==> src/rtl/neuron_accumulator.sv <==
// rtl/neuron_accumulator.sv - per-neuron bias+partial-sum accumulator with shift, saturation and valid/ready output
// Optional ReLU before saturation: define NEURON_ACC_RELU_EN.
module neuron_accumulator #(
    parameter int N_TERMS = 4,
    parameter int ACC_W   = 32,
    parameter int SHIFT   = 0
) (
    input  logic               clk,
    input  logic               rst,
    input  logic signed [15:0] bias,
    input  logic               in_valid,
    output logic               in_ready,
    input  logic signed [16:0] in_sum,
    output logic               out_valid,
    input  logic               out_ready,
    output logic signed [15:0] out_data,
    output logic               out_sat,
    output logic               busy
);

    localparam int CNT_W = (N_TERMS > 1) ? $clog2(N_TERMS) : 1;
    localparam logic signed [ACC_W-1:0] SAT_MAX = ACC_W'(32'sd32767);
    localparam logic signed [ACC_W-1:0] SAT_MIN = ACC_W'(-32'sd32768);

    typedef enum logic {ACCUM, DONE} state_t;

    state_t                   state_q, state_d;
    logic signed [ACC_W-1:0]  acc_q, acc_d;
    logic [CNT_W-1:0]         cnt_q, cnt_d;
    logic                     out_valid_q, out_valid_d;
    logic signed [15:0]       out_data_q, out_data_d;
    logic                     out_sat_q, out_sat_d;

    logic signed [ACC_W-1:0]  bias_ext, sum_ext, acc_next, shifted, clamped;
    logic signed [15:0]       sat_data;
    logic                     sat_flag;
    logic                     accept, last_term;

    assign bias_ext = {{(ACC_W-16){bias[15]}}, bias};
    assign sum_ext  = {{(ACC_W-17){in_sum[16]}}, in_sum};

    // The bias enters only with the first term, so its value in later cycles is irrelevant.
    always_comb begin
        acc_next = ((cnt_q == '0) ? bias_ext : acc_q) + sum_ext;
        shifted  = acc_next >>> SHIFT;
`ifdef NEURON_ACC_RELU_EN
        clamped  = (shifted < 0) ? '0 : shifted;
`else
        clamped  = shifted;
`endif
    end

    always_comb begin
        sat_data = clamped[15:0];
        sat_flag = 1'b0;
        if (clamped > SAT_MAX) begin
            sat_data = 16'sh7fff;
            sat_flag = 1'b1;
        end else if (clamped < SAT_MIN) begin
            sat_data = -16'sh8000;
            sat_flag = 1'b1;
        end
    end

    assign accept    = (state_q == ACCUM) && in_valid;
    assign last_term = (cnt_q == CNT_W'(N_TERMS - 1));

    always_comb begin
        state_d     = state_q;
        acc_d       = acc_q;
        cnt_d       = cnt_q;
        out_valid_d = out_valid_q;
        out_data_d  = out_data_q;
        out_sat_d   = out_sat_q;
        case (state_q)
            ACCUM: begin
                if (accept) begin
                    acc_d = acc_next;
                    if (last_term) begin
                        cnt_d       = '0;
                        out_valid_d = 1'b1;
                        out_data_d  = sat_data;
                        out_sat_d   = sat_flag;
                        state_d     = DONE;
                    end else begin
                        cnt_d = cnt_q + CNT_W'(1);
                    end
                end
            end
            DONE: begin
                if (out_ready) begin
                    out_valid_d = 1'b0;
                    state_d     = ACCUM;
                end
            end
            default: state_d = ACCUM;
        endcase
    end

    always_ff @(posedge clk) begin
        if (rst) begin
            state_q     <= ACCUM;
            acc_q       <= '0;
            cnt_q       <= '0;
            out_valid_q <= 1'b0;
            out_data_q  <= '0;
            out_sat_q   <= 1'b0;
        end else begin
            state_q     <= state_d;
            acc_q       <= acc_d;
            cnt_q       <= cnt_d;
            out_valid_q <= out_valid_d;
            out_data_q  <= out_data_d;
            out_sat_q   <= out_sat_d;
        end
    end

    assign in_ready  = (state_q == ACCUM);
    assign out_valid = out_valid_q;
    assign out_data  = out_data_q;
    assign out_sat   = out_sat_q;
    assign busy      = (state_q == DONE) || (cnt_q != '0);

endmodule

==> config.mk <==
export PLATFORM = ihp-sg13g2
export DESIGN_NAME = neuron_accumulator
export DESIGN_NICKNAME = d
export VERILOG_FILES = /design/src/rtl/neuron_accumulator.sv
export SDC_FILE = /design/constraint.sdc
export NUM_CORES = 1
export LEC_CHECK = 0
export BUFFER_PORTS_ARGS = -buffer_cell sg13g2_buf_2
export CELL_PAD_IN_SITES_DETAIL_PLACEMENT = 1
export CELL_PAD_IN_SITES_GLOBAL_PLACEMENT = 2
export CORE_UTILIZATION = 41
export CTS_BUF_LIST = sg13g2_buf_2
export DETAILED_ROUTE_END_ITERATION = 10
export PLACE_DENSITY = 0.95
export SLEW_MARGIN = 0
export SYNTH_ARGS = -nofsm -noshare
export SYNTH_HDL_FRONTEND = slang
export SYNTH_SLANG_ARGS = --single-unit
==> constraint.sdc <==
create_clock -name clk -period 4.7 [get_ports clk]
set_clock_uncertainty 0.15 [all_clocks]
set_input_delay 0.705 -clock clk [delete_from_list [all_inputs] [get_ports clk]]
set_output_delay 0.705 -clock clk [all_outputs]
set_load 0.02 [all_outputs]
==> results list, run 1 <==
* Run status: completed
- Initial core utilization: 0.421
- Buffers & Inverters on Critical Path: 4
- At the later pin of the worst-skew pair, clock insertion delay measures 0.29 ns.
- At the end of the flow, the number of nets in the layout was 835.
* Clk pin slew, worst setup/hold paths: 0.10 ns
- Max Freq: 255 MHz
- Leakage dissipation: 654 nW
* Die span in x: 182 µm
* Count of cell types in the netlist: 35
- Remaining global-route overflow: 0
- Placer's final routability congestion estimate: 0.511
- Hold buffer count at cts: 0
* Time the final worst path needs with I/O delays and setup: 3.91 ns
- Share of layout cells above drive strength 1: 0.0889
* Count of final max-slew check failures: 0
- # setup viols final: 0
- The worst setup path is of the reg2reg kind.
* Vias in the first global route: 5,243
- Total wirelength of the detailed-routed design: 22,500 µm
- Layer with the highest usage after global routing: Metal2
- In the global route stage, overall resource usage came out at 0.0914.
- Number of antenna violations at the first check in global routing: 0
- Hold-critical path depth: 2
* Clock tree from TritonCTS: done
- Kind of cell with the highest combined delay on the critical path: compound AO/OA/AOI/OAI gates
* Antenna cells: 0
- DP Wirelength: 18,600 µm
- Number of input and output port buffers inserted: 56
- STA classifies the critical path endpoint as a flip-flop.
- Number of top-level design ports: 57
- Number of cells on the worst reg-to-reg path: 17
- At the placement stage, the worst setup path has a slack of 0.804 ns.
- CP required: 4.72 ns
* Clock root cell: buf_2
- Cell chain of the critical path: nor2_2 > buf_1 > buf_1 > mux2_1 > a21oi_1 > o21ai_1 > a221oi_1 > o21ai_1 > a21oi_1 > buf_1 > nand3_1 > and4_1 > nor3_1 > nand4_1 > o21ai_1 > buf_1 > a21o_1
- Mean cell area of the mapped netlist: 12.9 µm²
* Share of the cycle needed by the critical path after routing: 0.833
- The routed layout has 5,125 vias.
* Total power after layout: 1.36 mW
* Sequential-to-total area share from yosys stat: 0.293
- After detailed routing, the number of remaining DRC violations is 0.
- Cts bufs inserted: 9
- Total number of placement rows: 38
- Before antenna repair, the detailed router went through 5 iterations.
- The number of max-fanout violations in the final report came to 0.
- The synthesized design contains 53 register bits.
* GR Metal3 Demand/Resource: 0.132
- The H-tree was split into 3 levels.
* Primary FF master, synth: dfrbpq_1
* Worst-case clock buffer depth: 2
- The first global-routing pass estimated 35,200 µm of wire.
- Data on the critical path arrives at its endpoint at 3.93 ns.
- Chip Height: 182 µm
- Average wire per cell in the routed design: 28.2 µm
- The finished cells cover 9660 µm².
* # resized after CTS: 0
* Count of cell instances traversed by the critical path: 17
- Most frequent cells in the layout: nor2_1, a21oi_1, buf_2
- After layout, the worst setup slack is 0.785 ns.
* Normalized max-slew margin: 0.822
- For this run, global-route usage on Metal2 was measured as 0.244.
- Setup total negative slack on the finished layout was measured at 0 ns.
- Power per standard cell area: 140 nW/µm²
- The worst-case IR drop observed on VDD is 1.71 mV.
- Tap insertion was completed with 0 tapcells.
- GR Layer Usage Metal4: 0.00313
* Kind of path behind the tightest hold check: reg2reg
- Commonest non-fill, non-tap cell in the layout: nor2_1
* RSZ-0062 raised after global routing: no
- Worst Path Max Fanout: 8
- Relative to the synthesized area, the layout overhead comes to 9.06%.
- Post-Syn Instances: 688
- Number of warnings reported in the yosys synthesis log: 1
- CP startpoint kind: flip-flop
* Largest net degree at the start of global routing: 9
- The mapped netlist covers 8860 µm².
* Master of the slowest instance on the critical path: o21ai_1
* Via/cell ratio: 6.41
- Top cell by count, worst path: buf_1
* Core occupancy in the finished layout: 0.459
* Post-CTS setup buffer count: 0
- Post-DP Area: 9560 µm²
- For the pin with the worst max-slew slack, the measured transition is 0.445 ns.
- Once detail routing completed, the nets flagged for antenna violations numbered 0.
* Core Area: 21,000 µm²
- The final hold violation count is 0.
* Count of max-cap constraint violations: 0
- In this run, the number of DRC markers left after iteration 0 of detailed routing was 323.
* Die Footprint: 33,100 µm²
* Biggest cell delay along the critical path: 0.31 ns
- Clk sink count: 53
- Filler cell count in the final layout: 1,625
-- report_power, final --
part / total (mW) / internal [mW] / switching, mW
clock: 0.144 / 0.0402 / 0.103
sequential: 0.698 / 0.665 / 0.0325
combinational: 0.514 / 0.190 / 0.324
total: 1.36 / 0.896 / 0.460
-- flip-flops by register name, summed over array words and instances, names as in the netlist --
signal and cells:
acc_q 32, out_data 16, out_sat 1, cnt_q 2, out_valid 1, state_q 1
-- synthesized netlist by cell type, drive strengths merged (5+ instances only) --
library cell	count	share of area
mux2	24	0.050
or4	5	0.0082
nand2	53	0.043
or3	8	0.011
nand2b	5	0.0051
nand3	19	0.019
xor2	13	0.021
a22oi	9	0.011
nor3	39	0.040
xnor2	34	0.056
dfrbpq	53	0.29
buf	53	0.057
and3	9	0.013
o21ai	53	0.054
a221oi	10	0.016
a21oi	71	0.073
nor4	8	0.012
a21o	34	0.049
and2	30	0.031
nor2	106	0.087
or2	10	0.010
inv	22	0.014
nand4	9	0.011
-- final timing paths --
| path | startpoint | endpoint | slack, ns |
|---|---|---|---|
| max | cnt_q[0] | out_data[3] | 0.79 |
| min | acc_q[23] | acc_q[23] | 0.16 |
| max reg2reg | cnt_q[0] | out_data[3] | 0.79 |
| min reg2reg | acc_q[23] | acc_q[23] | 0.16 |
-- worst reg2reg max path: cells and delay by family, from the launching register on --
kind	cells	stage delay, ns
AO/OA/AOI/OAI	7	1.42
buffers and inverters	4	0.94
flip-flops	1	0.27
multiplexers	1	0.23
AND/OR/NAND/NOR	5	0.80
-- metrics by stage --
stage,cells,hold slack (ns)
3_3_place_gp,787,0.138
6_report,799,0.161
2_1_floorplan,740,0.128
4_1_cts,799,0.168
3_5_place_dp,787,0.140
5_1_grt,799,0.188
-- per-layer routing --
layer	vias up	routed length [µm]	share of wire
Metal1	2578	-	-
Metal2	2387	12300	0.55
Metal3	154	9330	0.41
Metal4	6	837	0.037
Metal5	-	68	0.0030
-- final cells by class --
cell class,count,area [µm²],area share
sequential,53,2600,0.269
multi-input combinational,559,5630,0.583
clock inverter,3,16.3,0.00169
clock buffer,9,81.6,0.00845
inverter,22,120,0.0124
tie,53,385,0.0398
timing repair buffer,100,827,0.0857
-- cell families after synthesis --
kind of cell	count (synthesis)	synth area share
AOI/OAI and AO/OA	177	0.204
DFF	53	0.293
buffers and inverters	75	0.0701
xor gates and xnor gates	47	0.0770
muxes	24	0.0496
and+or+nand+nor	311	0.305
other	1	0.000820
Power figures use the tool's default switching activity.
==> run 2, diff against run 1 <==
ABC_AREA = 1   (was not set)
CORE_UTILIZATION = 34   (was 41)
PLACE_DENSITY = 0.91   (was 0.95)
clock period = 3.34 ns   (was 4.7 ns; I/O delays follow)
==> run 2 against run 1 <==
Effect of this change:
- the run now ends with negative setup slack unresolved
- synthesized area shrank 20%
- die area decreased by 3.2%
- flip-flop and latch count is the same
- global-route usage shrank 0.18 points
- total power is 39% higher
- cell count increased by 1.8%
- worst setup slack got worse by 1.4 ns
- clock-buffer cell count unchanged
- cell area shrank 2.7%
- clock power is 48% higher
- largest cell class unchanged
- largest power group unchanged
==> results list, run 2 <==
* Run status: complete, but fails checks (was completed)
- The final reports fail on negative setup slack.
- Die span in x: 179 µm (was 182 µm)
- The via count came to 4,429 (was 5,125).
* Max Freq: 256 MHz (was 255 MHz)
- Largest cells by area after synthesis: dfrbpq_1, o21ai_1, a21oi_1, nand2_1, xnor2_1 (was dfrbpq_1, nor2_1, a21oi_1, xnor2_1, o21ai_1).
- Most frequent cells in the layout: buf_1, buf_2, o21ai_1, inv_1, tiehi (was nor2_1, a21oi_1, buf_2).
- The critical path's slowest cell was dfrbpq_2 (was o21ai_1).
- The destination of the worst register-to-register timing path is out_data[4] (was out_data[3]).
* Post-Syn Instances: 542 (was 688)
- DRC marker count from the first detailed-route iteration: 227 (was 323)
* Sequential-to-total area share from yosys stat: 0.368 (was 0.293)
* Count of max-cap constraint violations: 0 (unchanged)
- The post-placement cell area was 8520 µm² (was 9560 µm²).
* Worst vdd ir: 3.62 mV (was 1.71 mV)
- Max FFs per register: 32 (unchanged)
* Top cell by count, worst path: buf_1 (unchanged)
* Worst Path Max Fanout: 5 (was 8)
- The post-synthesis instance area came to 7050 µm² (was 8860 µm²).
- The final critical-path required period was 3.91 ns (about the same).
* Clock tree from TritonCTS: done (unchanged)
- Worst setup path class: reg2reg (unchanged)
- The number of flip-flops and latches in the synthesized netlist was 53 (unchanged).
- Register name with the most flops: acc_q (unchanged)
- The total internal power was 1.28 mW (was 0.896 mW).
- Placed insts: 724 (was 787)
* Post-synth top area cell: dfrbpq_1 (unchanged)
- The area growth from synthesis to layout is 33.2% (was 9.06%).
- Proportion of total power due to net switching: 0.321 (was 0.339)
- The power dissipated by switching net loads is 0.605 mW (was 0.460 mW).
- CP required: 3.35 ns (was 4.72 ns)
* Largest net degree at the start of global routing: 9 (unchanged)
- End of the worst hold path: state_q (was acc_q[23])
- Slew at the pin closest to its max-slew limit: 0.239 ns (was 0.445 ns)
- The number of pins exceeding their max-slew limit in the final report came to 0 (unchanged).
- Setup crit end kind: flip-flop (unchanged)
- The sequential cell fraction of total power was 0.496 (was 0.514).
- The global placer's final weighted congestion is 0.489 (was 0.511).
- Die Footprint: 32,100 µm² (was 33,100 µm²)
* Vias in the first global route: 4,840 (was 5,243)
- The chip height was 179 µm (was 182 µm).
* Clock root cell: buf_2 (unchanged)
* Kind of path behind the tightest hold check: reg2reg (unchanged)
- The worst path setup slack after routing is -0.567 ns (was 0.785 ns).
- Cts bufs inserted: 9 (unchanged)
- Clock latency on the worst-skew pair: 0.28 ns (was 0.29 ns)
- The number of antenna-violating nets in the routed design is 0 (unchanged).
- Total wirelength of the detailed-routed design: 20,000 µm (was 22,500 µm)
- Power per standard cell area: 201 nW/µm² (was 140 nW/µm²)
* Core occupancy in the finished layout: 0.468 (was 0.459)
- The core footprint came to 20,100 µm² (was 21,000 µm²).
- Count of unresolved DRC violations after routing: 0 (unchanged)
* Mean cell area of the mapped netlist: 13.0 µm² (was 12.9 µm²)
- Primary FF master, synth: dfrbpq_1 (unchanged)
- The combined global-route utilization of all metal layers is 0.0896 (was 0.0914).
* Worst-case clock buffer depth: 2 (unchanged)
- The launching element type of the critical path is a flip-flop (unchanged).
* Clock network fraction of design power: 0.113 (was 0.106)
* RSZ-0062 raised after global routing: yes (was no)
* Count of cell types in the netlist: 27 (was 35)
- Number of input and output port buffers inserted: 56 (unchanged)
* Average wire per cell in the routed design: 24.7 µm (was 28.2 µm)
- The depth of the worst register-to-register path is 43 (was 17).
- The relative slew slack came to 0.905 (was 0.822).
- The register-to-register path setup slack was -0.57 ns (was 0.79 ns).
- The total number of clock tree sinks was 53 (unchanged).
- The startpoint of the worst register-to-register path is cnt_q[0] (unchanged).
- Beginning of the worst hold path: state_q (was acc_q[23])
- The number of warnings reported in the yosys synthesis log was 1 (unchanged).
- The arrival time of the worst setup path came to 3.92 ns (was 3.93 ns).
* Total power after layout: 1.89 mW (was 1.36 mW)
- The ratio of cells with drive above 1 in the final layout came to 0.221 (was 0.0889).
- The effective utilization at floorplan was 0.351 (was 0.421).
- The hold path depth came to 2 (unchanged).
- DP Wirelength: 13,100 µm (was 18,600 µm)
- The initial antenna violation count was 0 (unchanged).
- Top cell types by occurrence after synthesis: o21ai_1, nand2_1, inv_1 (was nor2_1, a21oi_1, dfrbpq_1, nand2_1, o21ai_1)
- The count of final setup violators is 21 (was 0).
- Leakage dissipation: 617 nW (was 654 nW)
- Post-Layout Cell Count: 813 (was 799)
* Endpoints failing hold: 0 (unchanged)
- Biggest cell delay along the critical path: 0.23 ns (was 0.31 ns)
- The number of top-level pins is 57 (unchanged).
- The detailed-routing iteration count for the pre-antenna-repair pass came to 4 (was 5).
- The fraction of the cycle the final worst path needs came to 1.17 (was 0.833).
- The count of hold buffers inserted by post-cts repair came to 0 (unchanged).
- Area share of the largest cell type after synthesis: 0.368 (was 0.293)
* Via/cell ratio: 5.45 (was 6.41)
* Cell with the most instances after synthesis: o21ai_1 (was nor2_1)
- The post-route cell area came to 9400 µm² (was 9660 µm²).
- The total congestion overflow was 0 (unchanged).
- The number of max-fanout violations in the final report was 0 (unchanged).
* H-Tree Level Count: 3 (unchanged)
- The cell row count is 37 (was 38).
* Tap cell instance count: 0 (unchanged)
- Clk pin slew, worst setup/hold paths: 0.10 ns (about the same)
- The most frequent standard cell in the layout excluding fill and tap cells was buf_1 (was nor2_1).
- The number of nets in the final layout was 849 (was 835).
- The count of antenna diodes in the layout is 0 (unchanged).
- The global-route wire length before repair is 33,000 µm (was 35,200 µm).
- The combinational group share of total power is 0.391 (was 0.379).
[run 2: area by class of cell]
| type | count | area, µm² |
|---|---|---|
| tie | 53 | 385 |
| multi-input combinational | 406 | 4070 |
| timing repair buffer | 230 | 1920 |
| clock buffer | 9 | 81.6 |
| fill | 1577 | 10700 |
| sequential | 53 | 2600 |
| clock inverter | 3 | 16.3 |
| inverter | 59 | 323 |
[run 2: what timing repair did]
item                       CTS  global route
resized for setup           13            45
setup endpoints to repair   16            28
pin swaps                    6            19
setup buffers              103            32
[run 2: critical path, delay by kind of cell (launching register included)]
family | cells | cell delay [ns]
compound gates | 2 | 0.15
xor+xnor | 2 | 0.35
buf+inv | 34 | 2.36
flops | 1 | 0.23
simple gates | 5 | 0.54
[run 2: per-layer routing]
layer	vias to the layer above	wire (µm)	track usage
Metal1	2281	-	-
Metal2	2037	12000	0.257
Metal3	111	7360	0.115
Metal4	0	719	0.00338
Metal5	-	0	0
[run 2: power groups by stage]
stage	Combinational [mW]	Clock, mW	Sequential [mW]
final	0.737	0.213	0.936
after global routing	0.832	0.236	0.938
after CTS	0.684	0.205	0.935
after detailed placement	0.578	0	0.955
after global placement	0.556	0	0.953
after floorplan	0.388	0	0.950
[run 2: stage by stage]
step	hold WS [ns]	worst slack, ns	setup TNS, ns
after floorplan	0.125	0.0652	0
after global placement	0.143	-0.331	-5.08
after detailed placement	0.152	-0.434	-7.01
after CTS	0.175	-0.153	-2.47
after global routing	0.210	-0.811	-14.41
final	0.180	-0.567	-7.68
[run 2: kinds of logic (layout without fill, tap and decap cells)]
kind of cell / after synthesis / in the layout / synth area share
flip-flops: 53 / 53 / 0.368
other: 1 / 53 / 0.00103
buffers and inverters: 82 / 301 / 0.0777
XOR/XNOR: 46 / 46 / 0.0947
AO/OA/AOI/OAI: 151 / 151 / 0.207
AND/OR/NAND/NOR: 209 / 209 / 0.252
[run 2: worst max-delay path by stage]
stage                     cells past startpoint  slack (ns)  startpoint           to
after detailed placement                     43       -0.43     bias[0]  out_data[8]
after CTS                                    43       -0.15    cnt_q[1]  out_data[8]
after global placement                       43       -0.33     bias[0]      out_sat
after global routing                         43       -0.81    cnt_q[0]  out_data[4]
final                                        43       -0.57    cnt_q[0]  out_data[4]
after floorplan                              40        0.07   in_sum[0]  out_data[1]
==> run 3, diff against run 2 <==
PLACE_DENSITY = 0.85   (was 0.91)
==> run 3 against run 2 <==
Effect of this change:
- the run still ends with negative setup slack unresolved
- die area did not move
- via count decreased by 5.1%
- flip-flop and latch count did not move
- sequential share of layout area decreased by 0.46 points
==> results list, run 3 (same netlist as run 2, synthesis figures left out) <==
- Run status: complete, but fails checks (unchanged).
- Violated checks: negative setup slack (unchanged).
- Total wirelength of the detailed-routed design: 17,900 µm (was 20,000 µm)
- Count of max-cap constraint violations: 0 (unchanged)
- The global-route wire length before repair is 29,500 µm (was 33,000 µm).
- # setup viols final: 17 (was 21)
- Post-Layout Cell Count: 815 (was 813)
* Largest net degree at the start of global routing: 9 (unchanged)
- Placer's final routability congestion estimate: 0.506 (was 0.489)
- Worst endpoint data arrival time: 3.63 ns (was 3.92 ns)
- Chip Height: 179 µm (unchanged)
- The area growth from synthesis to layout is 35.5% (was 33.2%).
- The number of well taps is 0 (unchanged).
- Kind of path behind the tightest hold check: reg2reg (unchanged)
* Average wire per cell in the routed design: 22.0 µm (was 24.7 µm)
- Worst slack at placement: -0.393 ns (was -0.434 ns)
- Final Net Count: 851 (was 849)
- The sequential cell fraction of total power was 0.499 (was 0.496).
* CP startpoint kind: flip-flop (unchanged)
- The number of H-tree levels is 3 (unchanged).
- Kind of cell with the highest combined delay on the critical path: simple AND/OR/NAND/NOR gates (was buffers and inverters)
* Biggest cell delay along the critical path: 0.24 ns (was 0.23 ns)
- Worst setup path class: reg2reg (unchanged)
* Setup TNS: -4.16 ns (was -7.68 ns)
* Worst-case clock buffer depth: 2 (unchanged)
- The number of max-fanout violations in the final report came to 0 (unchanged).
- The data required time at the worst endpoint is 3.36 ns (was 3.35 ns).
- The fraction of the cycle the final worst path needs came to 1.08 (was 1.17).
* RSZ-0062 raised after global routing: yes (unchanged)
- Setup crit end kind: flip-flop (unchanged)
- The tightest hold margin is 0.179 ns (was 0.180 ns).
- The power dissipated by switching net loads was 0.580 mW (was 0.605 mW).
- The final critical-path required period is 3.61 ns (was 3.91 ns).
* Remaining antenna violation count: 0 (unchanged)
* Final setup slack of the worst path: -0.271 ns (was -0.567 ns)
- The latest clock arrival within the worst-skew pair came to 0.30 ns (was 0.28 ns).
* Count of final max-slew check failures: 0 (unchanged)
- The per-cell via count in the routed design is 5.15 (was 5.45).
- Number of antenna violations at the first check in global routing: 0 (unchanged)
- The highest ir drop seen on vdd is 2.32 mV (was 3.62 mV).
- Internal Power: 1.29 mW (was 1.28 mW)
- The remaining routing DRC violations is 0 (unchanged).
- Most frequent cells in the layout: buf_1, o21ai_1, buf_2, nand2_2, inv_1 (was buf_1, buf_2, o21ai_1, inv_1, tiehi)
* Normalized max-slew margin: 0.908 (was 0.905)
- The count of antenna diodes in the layout is 0 (unchanged).
- The share of total power consumed by net switching came to 0.310 (was 0.321).
* Start point of the critical path: cnt_q[0] (unchanged)
- Hold buffer count at cts: 0 (unchanged)
- The number of clock buffers inserted by TritonCTS is 9 (unchanged).
- The flip-flop count of the largest register after layout is 32 (unchanged).
- The leakage dissipation is 611 nW (was 617 nW).
- The clock-pin slew of the registers on the worst-case setup and hold paths is 0.10 ns (about the same).
- The combinational group share of total power came to 0.391 (about the same).
- Clock network fraction of design power: 0.110 (was 0.113)
- The transition time at the pin with the least slew margin was 0.230 ns (was 0.239 ns).
- Buffers & Inverters on Critical Path: 6 (was 34)
* Max Freq: 277 MHz (was 256 MHz)
- The half-perimeter wire length after placement came to 13,200 µm (was 13,100 µm).
* Vias in the first global route: 4,642 (was 4,840)
* Total number of placement rows: 37 (unchanged)
- Worst Path Max Fanout: 8 (was 5)
- Number of input and output port buffers inserted: 56 (unchanged)
- Commonest non-fill, non-tap cell in the layout: buf_1 (unchanged)
* Filler cell count in the final layout: 1,564 (was 1,577)
- Die Footprint: 32,100 µm² (unchanged)
- The final hold violation count was 0 (unchanged).
- The total number of clock tree sinks was 53 (unchanged).
- The total congestion overflow was 0 (unchanged).
* DRC marker count from the first detailed-route iteration: 243 (was 227)
- The placed cell count was 741 (was 724).
* Register name with the most flops: acc_q (unchanged)
- Master of the slowest instance on the critical path: dfrbpq_2 (unchanged)
- The cell at the root of the clock tree is buf_2 (unchanged).
* Die span in x: 179 µm (unchanged)
- Via count: 4,201 (was 4,429)
- The ratio of total power to cell area came to 196 nW/µm² (was 201 nW/µm²).
- Core Area: 20,100 µm² (unchanged)
- Top cell by count, worst path: nand2_2 (was buf_1)
- The post-layout utilization of the core came to 0.476 (was 0.468).
- Tot GR Track Use: 0.0795 (was 0.0896)
* Clock tree from TritonCTS: done (unchanged)
- The startpoint of the worst register-to-register path is cnt_q[0] (unchanged).
- The effective utilization at floorplan was 0.351 (unchanged).
* Beginning of the worst hold path: state_q (unchanged)
- Number of top-level design ports: 57 (unchanged)
* Share of layout cells above drive strength 1: 0.229 (was 0.221)
- 1st-pass router iterations: 4 (unchanged)
run 3: cell types whose count changed in the layout (fill, tap and decap cells not counted), moves of 2 or more:
cell / previous run / this run
buf_16: 0 / 2
buf_1: 147 / 156
nand2_1: 49 / 34
buf_2: 85 / 73
buf_8: 7 / 9
nand2_2: 49 / 64
run 3: power groups by stage:
stage               sequential (mW)  clock [mW]  combinational [mW]
floorplan                     0.950           0               0.388
global placement              0.954           0               0.575
detailed placement            0.955           0               0.594
CTS                           0.934       0.213               0.679
global route                  0.937       0.237               0.827
finish                        0.934       0.206               0.732
run 3: final timing paths:
kind | end | slack, ns | cells after the start
worst max register to register | out_data[1] | -0.27 | 47
worst max-delay path | out_data[1] | -0.27 | 47
worst min-delay path | state_q | 0.18 | 2
worst min register to register | state_q | 0.18 | 2
run 3: per-stage QoR:
| step | cell area (µm²) | power, mW |
|---|---|---|
| floorplan | 7430 | 1.34 |
| global placement | 8620 | 1.53 |
| detailed placement | 8620 | 1.55 |
| CTS | 9400 | 1.83 |
| global route | 9560 | 2.00 |
| finish | 9560 | 1.87 |
run 3: area by class of cell:
cell class	count	area, µm²	area share
Multi-Input combinational cell	406	4120	0.431
Tie cell	53	385	0.0403
Inverter	59	325	0.0340
Clock inverter	3	16.3	0.00171
Clock buffer	9	81.6	0.00854
Sequential cell	53	2600	0.272
Timing Repair Buffer	232	2030	0.212
run 3: per-layer routing:
layer	GRT usage	routed length (µm)	up-vias
Metal1	-	-	2285
Metal2	0.221	11000	1849
Metal3	0.104	6440	67
Metal4	0.00661	524	0
Metal5	0	0	-
run 3: timing repair:
item	4_1_cts	5_1_grt
setup endpoints to repair	16	27
gates cloned	0	0
setup buffers	83	20
pin swaps	15	28
resized for setup	22	54
run 3: worst min-delay path, stage by stage (launching register included):
cell and delay, ns:
dfrbpq_1 0.21, nand2_1 0.04, a21oi_1 0.06
